===== src/rtl/tone_gen_pkg.sv =====
// Shared definitions for the tone generator's audio output path.
package tone_gen_pkg;
    localparam int SAMPLE_WIDTH = 16;
    localparam int FRAME_SLOTS  = 32;

    typedef enum logic {
        IDLE = 1'b0,
        RUN  = 1'b1
    } state_t;
endpackage


===== src/rtl/sample_serializer_if.sv =====
// Sample input and DAC pin bundle for the serial audio transmitter.
interface sample_serializer_if;
    import tone_gen_pkg::*;

    logic [SAMPLE_WIDTH-1:0] data_in;
    logic                    data_valid_in;
    logic                    flag_clear_in;
    logic                    bclk_out;
    logic                    lrck_out;
    logic                    sdata_out;
    logic                    busy_out;
    logic                    overrun_out;
    logic                    underrun_out;

    modport master (
        output data_in, data_valid_in, flag_clear_in,
        input  bclk_out, lrck_out, sdata_out, busy_out, overrun_out, underrun_out
    );

    modport slave (
        input  data_in, data_valid_in, flag_clear_in,
        output bclk_out, lrck_out, sdata_out, busy_out, overrun_out, underrun_out
    );
endinterface


===== src/rtl/bclk_divider.sv =====
// Bit-clock generator: free-runs while enabled, toggles bclk every CLK_DIV cycles.
module bclk_divider #(
    parameter int CLK_DIV = 8
) (
    input  logic clk_in,
    input  logic reset_n_in,
    input  logic en,
    output logic bclk,
    output logic rise_stb,
    output logic fall_stb
);
    localparam logic [7:0] TC = 8'(CLK_DIV - 1);

    logic [7:0] div_cnt;
    logic       tc_hit;

    assign tc_hit   = en && (div_cnt == TC);
    // Strobes mark the cycle whose closing edge moves bclk, so the consumer updates in lockstep.
    assign rise_stb = tc_hit && !bclk;
    assign fall_stb = tc_hit && bclk;

    always_ff @(posedge clk_in or negedge reset_n_in) begin
        if (!reset_n_in) begin
            div_cnt <= '0;
            bclk    <= 1'b0;
        end else if (!en) begin
            div_cnt <= '0;
            bclk    <= 1'b0;
        end else if (tc_hit) begin
            div_cnt <= '0;
            bclk    <= ~bclk;
        end else begin
            div_cnt <= div_cnt + 8'd1;
        end
    end
endmodule


===== src/rtl/sample_serializer.sv =====
// Left-justified stereo serializer: one held sample, repeated in both slots of each frame.
//   state | meaning
//   IDLE  | no sample yet; all pins low, waiting for the holding buffer to fill
//   RUN   | streaming frames forever; left only through reset
module sample_serializer
    import tone_gen_pkg::*;
#(
    parameter int CLK_DIV = 8
) (
    input  logic                clk_in,
    input  logic                reset_n_in,
    sample_serializer_if.slave  bus
);
    localparam int SLOT_W = $clog2(FRAME_SLOTS);
    localparam logic [SLOT_W-1:0] LAST_SLOT = SLOT_W'(FRAME_SLOTS - 1);

    state_t                  state;
    logic [SAMPLE_WIDTH-1:0] hold_buf;
    logic [SAMPLE_WIDTH-1:0] frame_buf;
    logic [SAMPLE_WIDTH-1:0] next_frame;
    logic                    hold_full;
    logic [SLOT_W-1:0]       slot_cnt;
    logic [SLOT_W-1:0]       slot_next;
    logic                    bclk;
    logic                    rise_stb;
    logic                    fall_stb;
    logic                    boundary;
    logic                    load;
    logic                    lrck;
    logic                    sdata;
    logic                    busy;
    logic                    overrun;
    logic                    underrun;

    bclk_divider #(.CLK_DIV(CLK_DIV)) u_bclk_divider (
        .clk_in     (clk_in),
        .reset_n_in (reset_n_in),
        .en         (state == RUN),
        .bclk       (bclk),
        .rise_stb   (rise_stb),
        .fall_stb   (fall_stb)
    );

    assign boundary   = fall_stb && (slot_cnt == LAST_SLOT);
    assign load       = hold_full && ((state == IDLE) || boundary);
    assign next_frame = load ? hold_buf : frame_buf;
    assign slot_next  = slot_cnt + 1'b1;

    always_ff @(posedge clk_in or negedge reset_n_in) begin
        if (!reset_n_in) begin
            state     <= IDLE;
            hold_buf  <= '0;
            hold_full <= 1'b0;
            frame_buf <= '0;
            slot_cnt  <= '0;
            lrck      <= 1'b0;
            sdata     <= 1'b0;
            busy      <= 1'b0;
            overrun   <= 1'b0;
            underrun  <= 1'b0;
        end else begin
            // A strobe coinciding with a load refills the buffer, so hold_full stays set.
            if (bus.data_valid_in) begin
                hold_buf  <= bus.data_in;
                hold_full <= 1'b1;
            end else if (load) begin
                hold_full <= 1'b0;
            end
            if (load) frame_buf <= hold_buf;

            if (bus.data_valid_in && hold_full && !load) overrun <= 1'b1;
            else if (bus.flag_clear_in)                  overrun <= 1'b0;

            if (boundary && !hold_full)  underrun <= 1'b1;
            else if (bus.flag_clear_in)  underrun <= 1'b0;

            case (state)
                IDLE: begin
                    if (hold_full) begin
                        state    <= RUN;
                        busy     <= 1'b1;
                        slot_cnt <= '0;
                        lrck     <= 1'b0;
                        sdata    <= next_frame[SAMPLE_WIDTH-1];
                    end
                end
                RUN: begin
                    if (fall_stb) begin
                        slot_cnt <= slot_next;
                        lrck     <= slot_next[SLOT_W-1];
                        sdata    <= next_frame[4'(SAMPLE_WIDTH - 1) - slot_next[3:0]];
                    end
                end
                default: state <= IDLE;
            endcase
        end
    end

    assert property (@(posedge clk_in) disable iff (!reset_n_in) !(rise_stb && fall_stb));

    assign bus.bclk_out     = bclk;
    assign bus.lrck_out     = lrck;
    assign bus.sdata_out    = sdata;
    assign bus.busy_out     = busy;
    assign bus.overrun_out  = overrun;
    assign bus.underrun_out = underrun;
endmodule


===== src/flat_wrapper.sv =====
// flat-port wrapper written by rule: the top's interface ports become plain ports
module sample_serializer_flat import tone_gen_pkg::*;
#(
    parameter int CLK_DIV = 8
)
  (clk_in, reset_n_in, bus_data_in, bus_data_valid_in, bus_flag_clear_in, bus_bclk_out, bus_lrck_out, bus_sdata_out, bus_busy_out, bus_overrun_out, bus_underrun_out);
  sample_serializer_if bus_i ();
  input  logic clk_in;
  input  logic reset_n_in;
  input wire logic [$bits(bus_i.data_in)-1:0] bus_data_in;
  input wire logic [$bits(bus_i.data_valid_in)-1:0] bus_data_valid_in;
  input wire logic [$bits(bus_i.flag_clear_in)-1:0] bus_flag_clear_in;
  output wire logic [$bits(bus_i.bclk_out)-1:0] bus_bclk_out;
  output wire logic [$bits(bus_i.lrck_out)-1:0] bus_lrck_out;
  output wire logic [$bits(bus_i.sdata_out)-1:0] bus_sdata_out;
  output wire logic [$bits(bus_i.busy_out)-1:0] bus_busy_out;
  output wire logic [$bits(bus_i.overrun_out)-1:0] bus_overrun_out;
  output wire logic [$bits(bus_i.underrun_out)-1:0] bus_underrun_out;
  assign bus_i.data_in = bus_data_in;
  assign bus_i.data_valid_in = bus_data_valid_in;
  assign bus_i.flag_clear_in = bus_flag_clear_in;
  assign bus_bclk_out = bus_i.bclk_out;
  assign bus_lrck_out = bus_i.lrck_out;
  assign bus_sdata_out = bus_i.sdata_out;
  assign bus_busy_out = bus_i.busy_out;
  assign bus_overrun_out = bus_i.overrun_out;
  assign bus_underrun_out = bus_i.underrun_out;
  sample_serializer #(.CLK_DIV(CLK_DIV)) u_core (.clk_in(clk_in), .reset_n_in(reset_n_in), .bus(bus_i));
endmodule

===== config.mk =====
export PLATFORM = asap7
export DESIGN_NAME = sample_serializer_flat
export DESIGN_NICKNAME = d
export VERILOG_FILES = /design/src/rtl/tone_gen_pkg.sv /design/src/rtl/sample_serializer_if.sv /design/src/rtl/bclk_divider.sv /design/src/rtl/sample_serializer.sv /design/src/flat_wrapper.sv
export SDC_FILE = /design/constraint.sdc
export NUM_CORES = 1
export LEC_CHECK = 0
export BUFFER_PORTS_ARGS = -buffer_cell BUFx2_ASAP7_75t_R
export CAP_MARGIN = 30
export CORE_UTILIZATION = 40
export CORNER = TC
export CTS_CLUSTER_SIZE = 20
export DETAILED_ROUTE_END_ITERATION = 12
export PLACE_DENSITY_LB_ADDON = 0.3
export SETUP_SLACK_MARGIN = 2.0
export SLEW_MARGIN = 0
export SYNTH_ARGS = -nofsm -noshare
export SYNTH_HDL_FRONTEND = slang
export SYNTH_SLANG_ARGS = --single-unit

===== constraint.sdc =====
# times in ps, capacitances in fF
create_clock -name clk_in -period 410 [get_ports clk_in]
set_input_delay 41 -clock clk_in [delete_from_list [all_inputs] [get_ports clk_in]]
set_output_delay 41 -clock clk_in [all_outputs]
set_load 1 [all_outputs]

Word-level counts from Yosys, hierarchy flattened
Cells that the tools add are included.
- $add $sub $neg: 3
- $lt $le $gt $ge: 1
- equal/unequal tests: 5
- multiplexer cells: 23
- bitwise gates (word level): 2
- reduce and logical (&&, ||, !) cells: 15
- operators with widths (operator ; count):
    $mux 16 ; 1
    $mux 8 ; 2
    $mux 1 ; 14
    $mux 5 ; 2
    $pmux 5 s2 ; 1
    $add 8x1->8 const B ; 1
    $eq 8x3->1 const B ; 1
    $logic_and 1x1->1 ; 7
    $reduce_bool 2->1 ; 3
    $add 5x1->5 const B ; 1
    $eq 5x5->1 const B ; 1
    $lt 4x5->1 const B ; 1
    $bmux 1 s4 ; 1
    $ne 2x2->1 const B ; 2
    $pmux 1 s2 ; 2
    $reduce_and 2->1 ; 2
    $sub 4x4->4 const A ; 1
    $logic_not 1->1 ; 2
    $ne 2x1->1 const B ; 1
    $not 1->1 ; 2
    $logic_or 1x1->1 ; 1
- flip-flop bits (word level): 53
- bits of input ports: 20
- output and inout port bits: 6

Depth between registers and ports, before layout
Gate-level depths: netlist of run 1.
- depth after elaboration: 11
- gate-level depth with buffers: 11

Hierarchy
A second synthesis of run 1 with hierarchy kept.
- cells, all modules: 235
- area total of the unflattened synthesis: 37.966 um2
- modules (own cells, without submodules) (module ; times used ; cells an instance ; area each (um2) ; sequential area each (um2)):
    sample_serializer ; 1 ; 194 ; 31.303 ; 16.300
    bclk_divider ; 1 ; 41 ; 6.663 ; 3.412

Worst setup path before layout of run 1
OpenSTA, ideal clock, no wires.
- kind: reg-to-reg
- start: register u_core.u_bclk_divider.div_cnt[0]
- end: register u_core.sdata (netlist: u_core.bus.sdata_out)
- setup time: 26.0 ps
- arrival: 353.5 ps
- slack: 30.5 ps
- stages on the path, launching flop included: 11
- path buffers: 2
- period minus slack after synthesis: 379.5 ps
- path through: DFFASRHQNx1 -> OR4x1 -> OR5x1 -> BUFx3 -> OAI21x1 -> BUFx6f -> AOI211x1 -> OR2x2 -> AO221x1 -> OA22x2 -> AOI211x1
- word-level cells in the longest chain between the ends: 11
- RTL lines (element ; line ; RTL):
    start: declaration ; bclk_divider.sv:14 ; logic [7:0] div_cnt;
    start signal: assignment ; bclk_divider.sv:33 ; div_cnt <= div_cnt + 8'd1;
    $eq 8x3->1 * ; bclk_divider.sv:17 ; assign tc_hit = en && (div_cnt == TC);
    $logic_and 1x1->1 * ; bclk_divider.sv:17 ;
    $logic_and 1x1->1 * ; bclk_divider.sv:20 ; assign fall_stb = tc_hit && bclk;
    $logic_and 1x1->1 ; sample_serializer.sv:44 ; assign boundary = fall_stb && (slot_cnt == LAST_SLOT);
    $logic_or 1x1->1 ; sample_serializer.sv:45 ; assign load = hold_full && ((state == IDLE) || boundary);
    $logic_and 1x1->1 ; sample_serializer.sv:45 ;
    $mux 16 ; sample_serializer.sv:46 ; assign next_frame = load ? hold_buf : frame_buf;
    $bmux 1 s4 ; sample_serializer.sv:91 ; sdata <= next_frame[4'(SAMPLE_WIDTH - 1) - slot_next[3:0]];
    $mux 1 (not written as such) ; sample_serializer.sv:91 ;
    $mux 1 ; sample_serializer.sv:88 ; if (fall_stb) begin
    $pmux 1 s2 ; sample_serializer.sv:77 ; case (state)
    end signal: assignment ; sample_serializer.sv:84 ; sdata <= next_frame[SAMPLE_WIDTH-1];
    end signal: assignment ; sample_serializer.sv:91 ;
    end: declaration ; sample_serializer.sv:30 ; logic sdata;
Every way passes the cells marked *; elsewhere a longest branch is shown, timed or not. The select of a mux whose other input is x is not followed.
A chain may end at the register's enable or synchronous reset.

Worst setup path after layout of run 1
- start: register u_core.u_bclk_divider.div_cnt[0]
- end: register u_core.sdata (netlist: u_core.bus.sdata_out)
- word-level cells in the longest chain between the ends: 11
- RTL lines (element ; line ; RTL):
    $eq 8x3->1 ; bclk_divider.sv:17 ;
    $logic_and 1x1->1 ; bclk_divider.sv:17 ;
    $logic_and 1x1->1 ; bclk_divider.sv:20 ;
    $logic_and 1x1->1 ; sample_serializer.sv:44 ;
    $logic_or 1x1->1 ; sample_serializer.sv:45 ;
    $logic_and 1x1->1 ; sample_serializer.sv:45 ;
    $mux 16 ; sample_serializer.sv:46 ;
    net u_core.next_frame[14] ; sample_serializer.sv:20 ; logic [SAMPLE_WIDTH-1:0] next_frame;
    $bmux 1 s4 ; sample_serializer.sv:91 ;
    $mux 1 (not written as such) ; sample_serializer.sv:91 ;
    $mux 1 ; sample_serializer.sv:88 ;
    $pmux 1 s2 ; sample_serializer.sv:77 ;
The timed path passes the listed nets, and every way through them passes these cells. The select of a mux whose other input is x is not followed.

==> metrics.txt, run 1 <==
status=finished, final reports clean; Bufs on Longest Clock Path=2; max-slew violations=0; GRT Overall Usage=0.0636; clock power share=0.173; vias per std cell=6.18; Worst Path Required=447 ps; Adder-Cell Fraction of Synth Area=0; class of the tightest hold or removal check=in2reg; die height=11.9 µm; Sw Share=0.366; largest net degree at the start of global routing=53; Routed WL=682 µm; final worst-path cycle share=0.963; Final Hold Fails=0; clock slew at reported path FFs=47 ps; maximum clock frequency=2530 MHz; syn avg cell area=0.155 µm²; Crit Path Class=reg2reg; Crit. End Element=flip-flop; largest cells by area after synthesis=DFFASRHQNx1 (51%), AO21x1 (5.4%), NOR2x1 (4.5%); most frequent cells in the layout=DFFASRHQNx1 (52), TIEHIx1 (52), BUFx2 (48); Seq/Total Area, Yosys=0.505; 1st-pass router iterations=3; slew at the pin closest to its max-slew limit=238 ps; compound-gate portion of the synthesized area=0.216; clk sink count=52; Static Leak=30.7 nW; Reg power frac=0.400; number of DRC markers in iteration 0=66; Vias=2616; IR drop worst, VDD=2.51 mV; CP Max Fanout=15; ANT nets after route=0; layout cell share with drive strength beyond 1=0.308; P_sw=0.000154 W; Final Non-Filler Cells=423; xor/xnor share of the synthesized area=0.0206; Row Count=36; Yosys reg bits=52; first-pass GRT wire length=1.16 mm; starting density of the core=0.408; final setup vio count=0; Final nets=370; clock latency on the worst-skew pair=58 ps; DIE WIDTH=11.9 µm; # Max-Cap Violations=0; internal power=0.000267 W; final RePlAce weighted congestion=0.537; placed cells=398; Arr. time, crit path=432 ps; startpoint types=flip-flop; Post-Place Worst Slack=20.3 ps; ys flop type=DFFASRHQNx1; CTS buffer count=5; final HPWL from detailed placement=493 µm; area leader, netlist=DFFASRHQNx1; Yosys top cell area share=0.505; vias in the first global route=2515; setup TNS=0 ps; clock skew=6.67 ps; ANT cells=0; Comb power frac=0.427; Simple-Gate Fraction of Synth Area=0.200; TritonCTS clock tree=built; mapped cell area=39.0 µm²; Post-Synthesis Cells=252; Final Util=0.490; clk root buf=BUFx2; Yosys warning total=1; largest family of logic cells by synthesized area=compound AO/OA/AOI/OAI gates; slack of the critical path=15.3 ps; Pwr Density=8990 nW/µm²; post-DR wirelength/cell=1.61 µm; worst reg2reg setup slack=15 ps; Slew HR=0.257; Yosys cell types=31; core footprint=95.5 µm²; asr flop ratio synth=1.00; RSZ-0062 raised after global routing=no; gr ovfl total=0; H-tree depth=2; PortBufs=25; IO Count=26; fin crit period=395 ps; Filler cells=515; Die Footprint=141 µm²; area growth from synthesis to layout=20.0%; DRC viols=0
## synth_stat cells, types with 2 or more instances
| master | count |
|---|---|
| BUFx6f | 4 |
| AOI21x1 | 11 |
| AO22x1 | 2 |
| AOI22x1 | 4 |
| OR2x2 | 4 |
| NAND2x1 | 11 |
| DFFASRHQNx1 | 52 |
| AOI211x1 | 3 |
| AO221x1 | 2 |
| OA211x2 | 8 |
| OAI21x1 | 5 |
| OR5x1 | 2 |
| XOR2x2 | 3 |
| XNOR2x2 | 2 |
| OA21x2 | 7 |
| INVx1 | 20 |
| BUFx2 | 8 |
| AND3x1 | 17 |
| AND2x2 | 19 |
| AO21x1 | 24 |
| OR3x1 | 9 |
| OR4x1 | 4 |
| NOR2x1 | 20 |
| OAI22x1 | 4 |
## state kept, by name, indices dropped and copies added, names as in the netlist
name / cells
u_core.hold_buf: 16
u_core.hold_full: 1
u_core.frame_buf: 16
u_core.u_bclk_divider.bclk: 1
u_core.bus.sdata_out: 1
u_core.state: 1
u_core.bus.busy_out: 1
u_core.slot_cnt: 5
u_core.bus.overrun_out: 1
u_core.u_bclk_divider.div_cnt: 8
u_core.bus.underrun_out: 1
## kinds of logic (layout without fill, tap and decap cells)
group / Yosys count / in the layout
and+or+nand+nor: 87 / 87
DFF: 52 / 52
buffers and inverters: 34 / 82
other: 1 / 52
AOI/OAI and AO/OA: 73 / 73
xor gates and xnor gates: 5 / 5
## stage by stage
step / hold WS [ps] / power (W) / instance area, µm²
6_report: 9.03 / 0.000421 / 46.8
5_1_grt: 5.27 / 0.000436 / 46.8
4_1_cts: 7.75 / 0.000422 / 46.8
3_5_place_dp: 57.0 / 0.000349 / 44.8
3_3_place_gp: 57.0 / 0.000348 / 44.8
2_1_floorplan: 19.8 / 0.000320 / 41.2
## power by group through the flow
stage                     logic, W  clock network [W]  registers (W)
after floorplan           0.000145                  0       0.000175
after global placement    0.000175                  0       0.000173
after detailed placement  0.000176                  0       0.000173
after CTS                 0.000179          0.0000737       0.000169
after global routing      0.000189          0.0000776       0.000170
final                     0.000180          0.0000729       0.000168
## timing repair
| action | CTS | global route |
|---|---|---|
| endpoints found under the hold margin | 17 | 0 |
| hold buffers | 17 | 0 |
| setup buffers | 0 | 0 |
| endpoints found under the setup margin | 0 | 1 |
| gates resized for setup | 0 | 1 |
## critical path, stage by stage, from the launching register on
cell	delay, ps
DFFASRHQNx1	71
OR4x1	41
OR5x1	70
BUFx4f	40
OA211x2	37
AOI21x1	17
AOI211x1	21
OA222x2	34
OA22x2	25
AOI211x1	15
## final cells by class
class	instances	area [µm²]	share of cell area
flip-flops and latches	52	19.7	0.421
multi-input cells	165	17.0	0.363
repair buffers	54	4.14	0.0884
tie cells	52	2.27	0.0486
well taps	72	2.10	0.0448
inverters	20	0.875	0.0187
clock buffers	7	0.642	0.0137
clock inverters	1	0.0729	0.00156
## per-layer routing
layer	global-route usage	vias to the layer above	wire length [µm]
M5	0.0172	0	24
M2	0.144	1486	265
M6	0	0	0
M1	-	1008	-
M7	0	-	0
M4	0.0163	21	46
M3	0.132	101	346
## path summary, 6_finish.rpt
kind / end / startpoint / depth (start not counted)
hold reg to reg: u_core.frame_buf[8]$_DFF_PN0_ / u_core.frame_buf[8]$_DFF_PN0_ / 1
setup reg to reg: u_core.bus.sdata_out$_DFFE_PN0P_ / u_core.u_bclk_divider.div_cnt[0]$_DFF_PN0_ / 9
hold / removal: u_core.hold_buf[1]$_DFFE_PN0P_ / bus_data_in[1] / 3
min in group asynchronous: u_core.hold_buf[12]$_DFFE_PN0P_ / reset_n_in / 1
setup / recovery: u_core.bus.sdata_out$_DFFE_PN0P_ / u_core.u_bclk_divider.div_cnt[0]$_DFF_PN0_ / 9
max in group asynchronous: u_core.bus.busy_out$_DFFE_PN0P_ / reset_n_in / 1
No activity file was read; power rests on OpenSTA's default activity.
==> inputs of run 2 (changes only) <==
--- a/config.mk
+++ b/config.mk
@@ -11,7 +11,7 @@
 export CORNER = TC
 export CTS_CLUSTER_SIZE = 20
 export DETAILED_ROUTE_END_ITERATION = 12
-export PLACE_DENSITY_LB_ADDON = 0.3
+export PLACE_DENSITY_LB_ADDON = 0.08
 export SETUP_SLACK_MARGIN = 2.0
 export SLEW_MARGIN = 0
 export SYNTH_ARGS = -nofsm -noshare
==> metrics.txt, run 2 (synthesis results as in run 1) <==
setup TNS=0 ps (unchanged); area growth from synthesis to layout=20.1% (about the same); r2r endpoint=u_core.bus.sdata_out$_DFFE_PN0P_; clk sink count=52 (unchanged); vias per std cell=6.15 (-0.61%); CP Max Fanout=17 (+2); M2 wire length=299 µm (+13%); clk root buf=BUFx2; class of the tightest hold or removal check=in2reg; Sw Share=0.372 (+0.00626); slew at the pin closest to its max-slew limit=228 ps (-10.1 ps); internal power=0.000268 W (+0.18%); Slew HR=0.289 (+0.0316); Final Cell Area=46.8 µm² (about the same); status=finished, final reports clean; Arr. time, crit path=427 ps (-5 ps); Crit-path slowest cell=DFFASRHQNx1; Worst Path Required=450 ps (+3 ps); PortBufs=25 (unchanged); final setup vio count=0 (unchanged); Routed WL=698 µm (+2.3%); clock skew=7.51 ps (+0.840 ps); worst reg2reg startpoint=u_core.u_bclk_divider.div_cnt[0]$_DFF_PN0_; CTS buffer count=5 (unchanged); startpoint types=flip-flop; ANT nets after route=0 (unchanged); ANT cells=0 (unchanged); Max stage delay on crit path=70 ps (about the same); post-CTS setup buffers=0 (unchanged); Comb power frac=0.420 (-0.007); slack of the critical path=23.1 ps (+7.81 ps); TritonCTS clock tree=built; Pwr Density=9090 nW/µm² (+1.1%); critical path's top delay family=compound AO/OA/AOI/OAI gates; # Max-Cap Violations=0 (unchanged); Crit. End Element=flip-flop; IO Count=26 (unchanged); first-pass GRT wire length=1.18 mm (+1.6%); final RePlAce weighted congestion=0.530 (-1.3%); Final Hold Fails=0 (unchanged); clock slew at reported path FFs=54 ps (+8 ps); RSZ-0062 raised after global routing=no; maximum clock frequency=2580 MHz (+2.0%); number of DRC markers in iteration 0=31 (-53%); Final nets=369 (-0.27%); fin crit period=387 ps (-7.81 ps); Reg power frac=0.395 (-0.005); Hold Startpoint=bus_data_in[0]; post-DR wirelength/cell=1.65 µm (+2.6%); P_sw=0.000158 W (+2.9%); 1st-pass router iterations=2 (-1); most frequent cells in the layout=DFFASRHQNx1 (52), TIEHIx1 (52), BUFx2 (47); final worst-path cycle share=0.944 (-0.0190); GRT Overall Usage=0.0652 (+0.00169); # resized after CTS=0 (unchanged); DIE WIDTH=11.9 µm (unchanged); r2r worst-path depth=9 (unchanged); Die Footprint=141 µm² (unchanged); max-slew violations=0 (unchanged); vias in the first global route=2494 (-0.83%); CP most frequent cell=AO221x1; clock latency on the worst-skew pair=61 ps (+3 ps); Regs by FF count=u_core.frame_buf: 16 flops, u_core.hold_buf: 16 flops, u_core.u_bclk_divider.div_cnt: 8 flops; H-tree depth=2 (unchanged); CP Depth=9 (unchanged); IR drop worst, VDD=2.65 mV (+5.2%); final HPWL from detailed placement=501 µm (+1.6%); Crit path buffers/inverters=1 (unchanged); starting density of the core=0.408 (unchanged); DRC viols=0 (unchanged); crit path to=u_core.bus.sdata_out$_DFFE_PN0P_; WL M3=332 µm (-4.0%); Post-Place Worst Slack=27.9 ps (+7.59 ps); layout cell share with drive strength beyond 1=0.306 (-0.00198); clock power share=0.184 (+0.011); gr ovfl total=0 (unchanged); placed cell areas=44.8 µm² (about the same); final hold slack=4.83 ps (-4.20 ps); worst reg2reg setup slack=23 ps (+8 ps); Static Leak=30.7 nW (+0.17%); Vias=2594 (-0.84%); crit-path cells=OR4x1 -> OR5x1 -> BUFx6f -> OA211x2 -> AO221x1 -> OR2x2 -> AO221x1 -> OA22x2 -> AOI211x1; Bufs on Longest Clock Path=2 (unchanged); Crit. Startpoint=u_core.u_bclk_divider.div_cnt[0]$_DFF_PN0_; core footprint=95.5 µm² (unchanged); largest net degree at the start of global routing=53 (unchanged); die height=11.9 µm (unchanged); Row Count=36 (unchanged); Crit Path Class=reg2reg; routed wl M4=49 µm (+6.5%)
-- run 2: cell types whose count changed in the layout (fill, tap and decap cells not counted) --
cell	previous run	this run
BUFx2	48	47
BUFx3	11	10
BUFx4f	1	0
BUFx6f	0	1
INVx3	1	0
INVx5	0	1
INVx6	0	1
-- run 2: final cells by class --
type                       instances  area (µm²)
clock inverter                     2       0.219
tap                               72        2.10
inverter                          20       0.875
fill                             516        48.7
timing repair buffer              53        4.08
sequential                        52        19.7
multi-input combinational        165        17.0
tie                               52        2.27
clock buffer                       6       0.569
-- run 2: power groups by stage --
stage / registers, W / clock network (W) / logic, W
final: 0.000168 / 0.0000785 / 0.000179
after global routing: 0.000170 / 0.0000837 / 0.000188
after CTS: 0.000169 / 0.0000803 / 0.000179
after detailed placement: 0.000173 / 0 / 0.000176
after global placement: 0.000173 / 0 / 0.000177
after floorplan: 0.000175 / 0 / 0.000145
-- run 2: worst min path at each step --
stage                                            endpoint  slack, ps  depth (start not counted)
after floorplan           u_core.bus.busy_out$_DFFE_PN0P_         20                          0
after global placement      u_core.frame_buf[8]$_DFF_PN0_         57                          1
after detailed placement    u_core.frame_buf[4]$_DFF_PN0_         58                          1
after CTS                  u_core.hold_buf[0]$_DFFE_PN0P_          4                          3
after global routing      u_core.hold_buf[14]$_DFFE_PN0P_          2                          3
final                      u_core.hold_buf[0]$_DFFE_PN0P_          5                          3
-- run 2: repair_timing --
item	CTS	global route
hold buffers	17	0
endpoints found under the setup margin	0	0
hold endpoints to repair	18	0
-- run 2: routing by layer --
| metal | GRT usage | vias to the layer above | share of wire |
|---|---|---|---|
| M2 | 0.157 | 1456 | 0.43 |
| M6 | 0 | 0 | 0 |
| M5 | 0.0157 | 0 | 0.024 |
| M7 | 0 | - | 0 |
| M1 | - | 1006 | - |
| M4 | 0.0180 | 18 | 0.070 |
| M3 | 0.129 | 114 | 0.48 |
-- run 2: through the flow --
| step | util | cells | power (W) |
|---|---|---|---|
| floorplan | - | 303 | 0.000320 |
| global placement | 0.469 | 397 | 0.000350 |
| detailed placement | 0.469 | 397 | 0.000349 |
| CTS | 0.490 | 422 | 0.000428 |
| global route | 0.490 | 422 | 0.000442 |
| finish | 0.490 | 422 | 0.000426 |
-- run 2: worst reg2reg max path: cells and delay by family (launching register included) --
kind	cells	stage delay, ps
simple gates	3	128
buf+inv	1	34
flops	1	70
compound gates	5	136
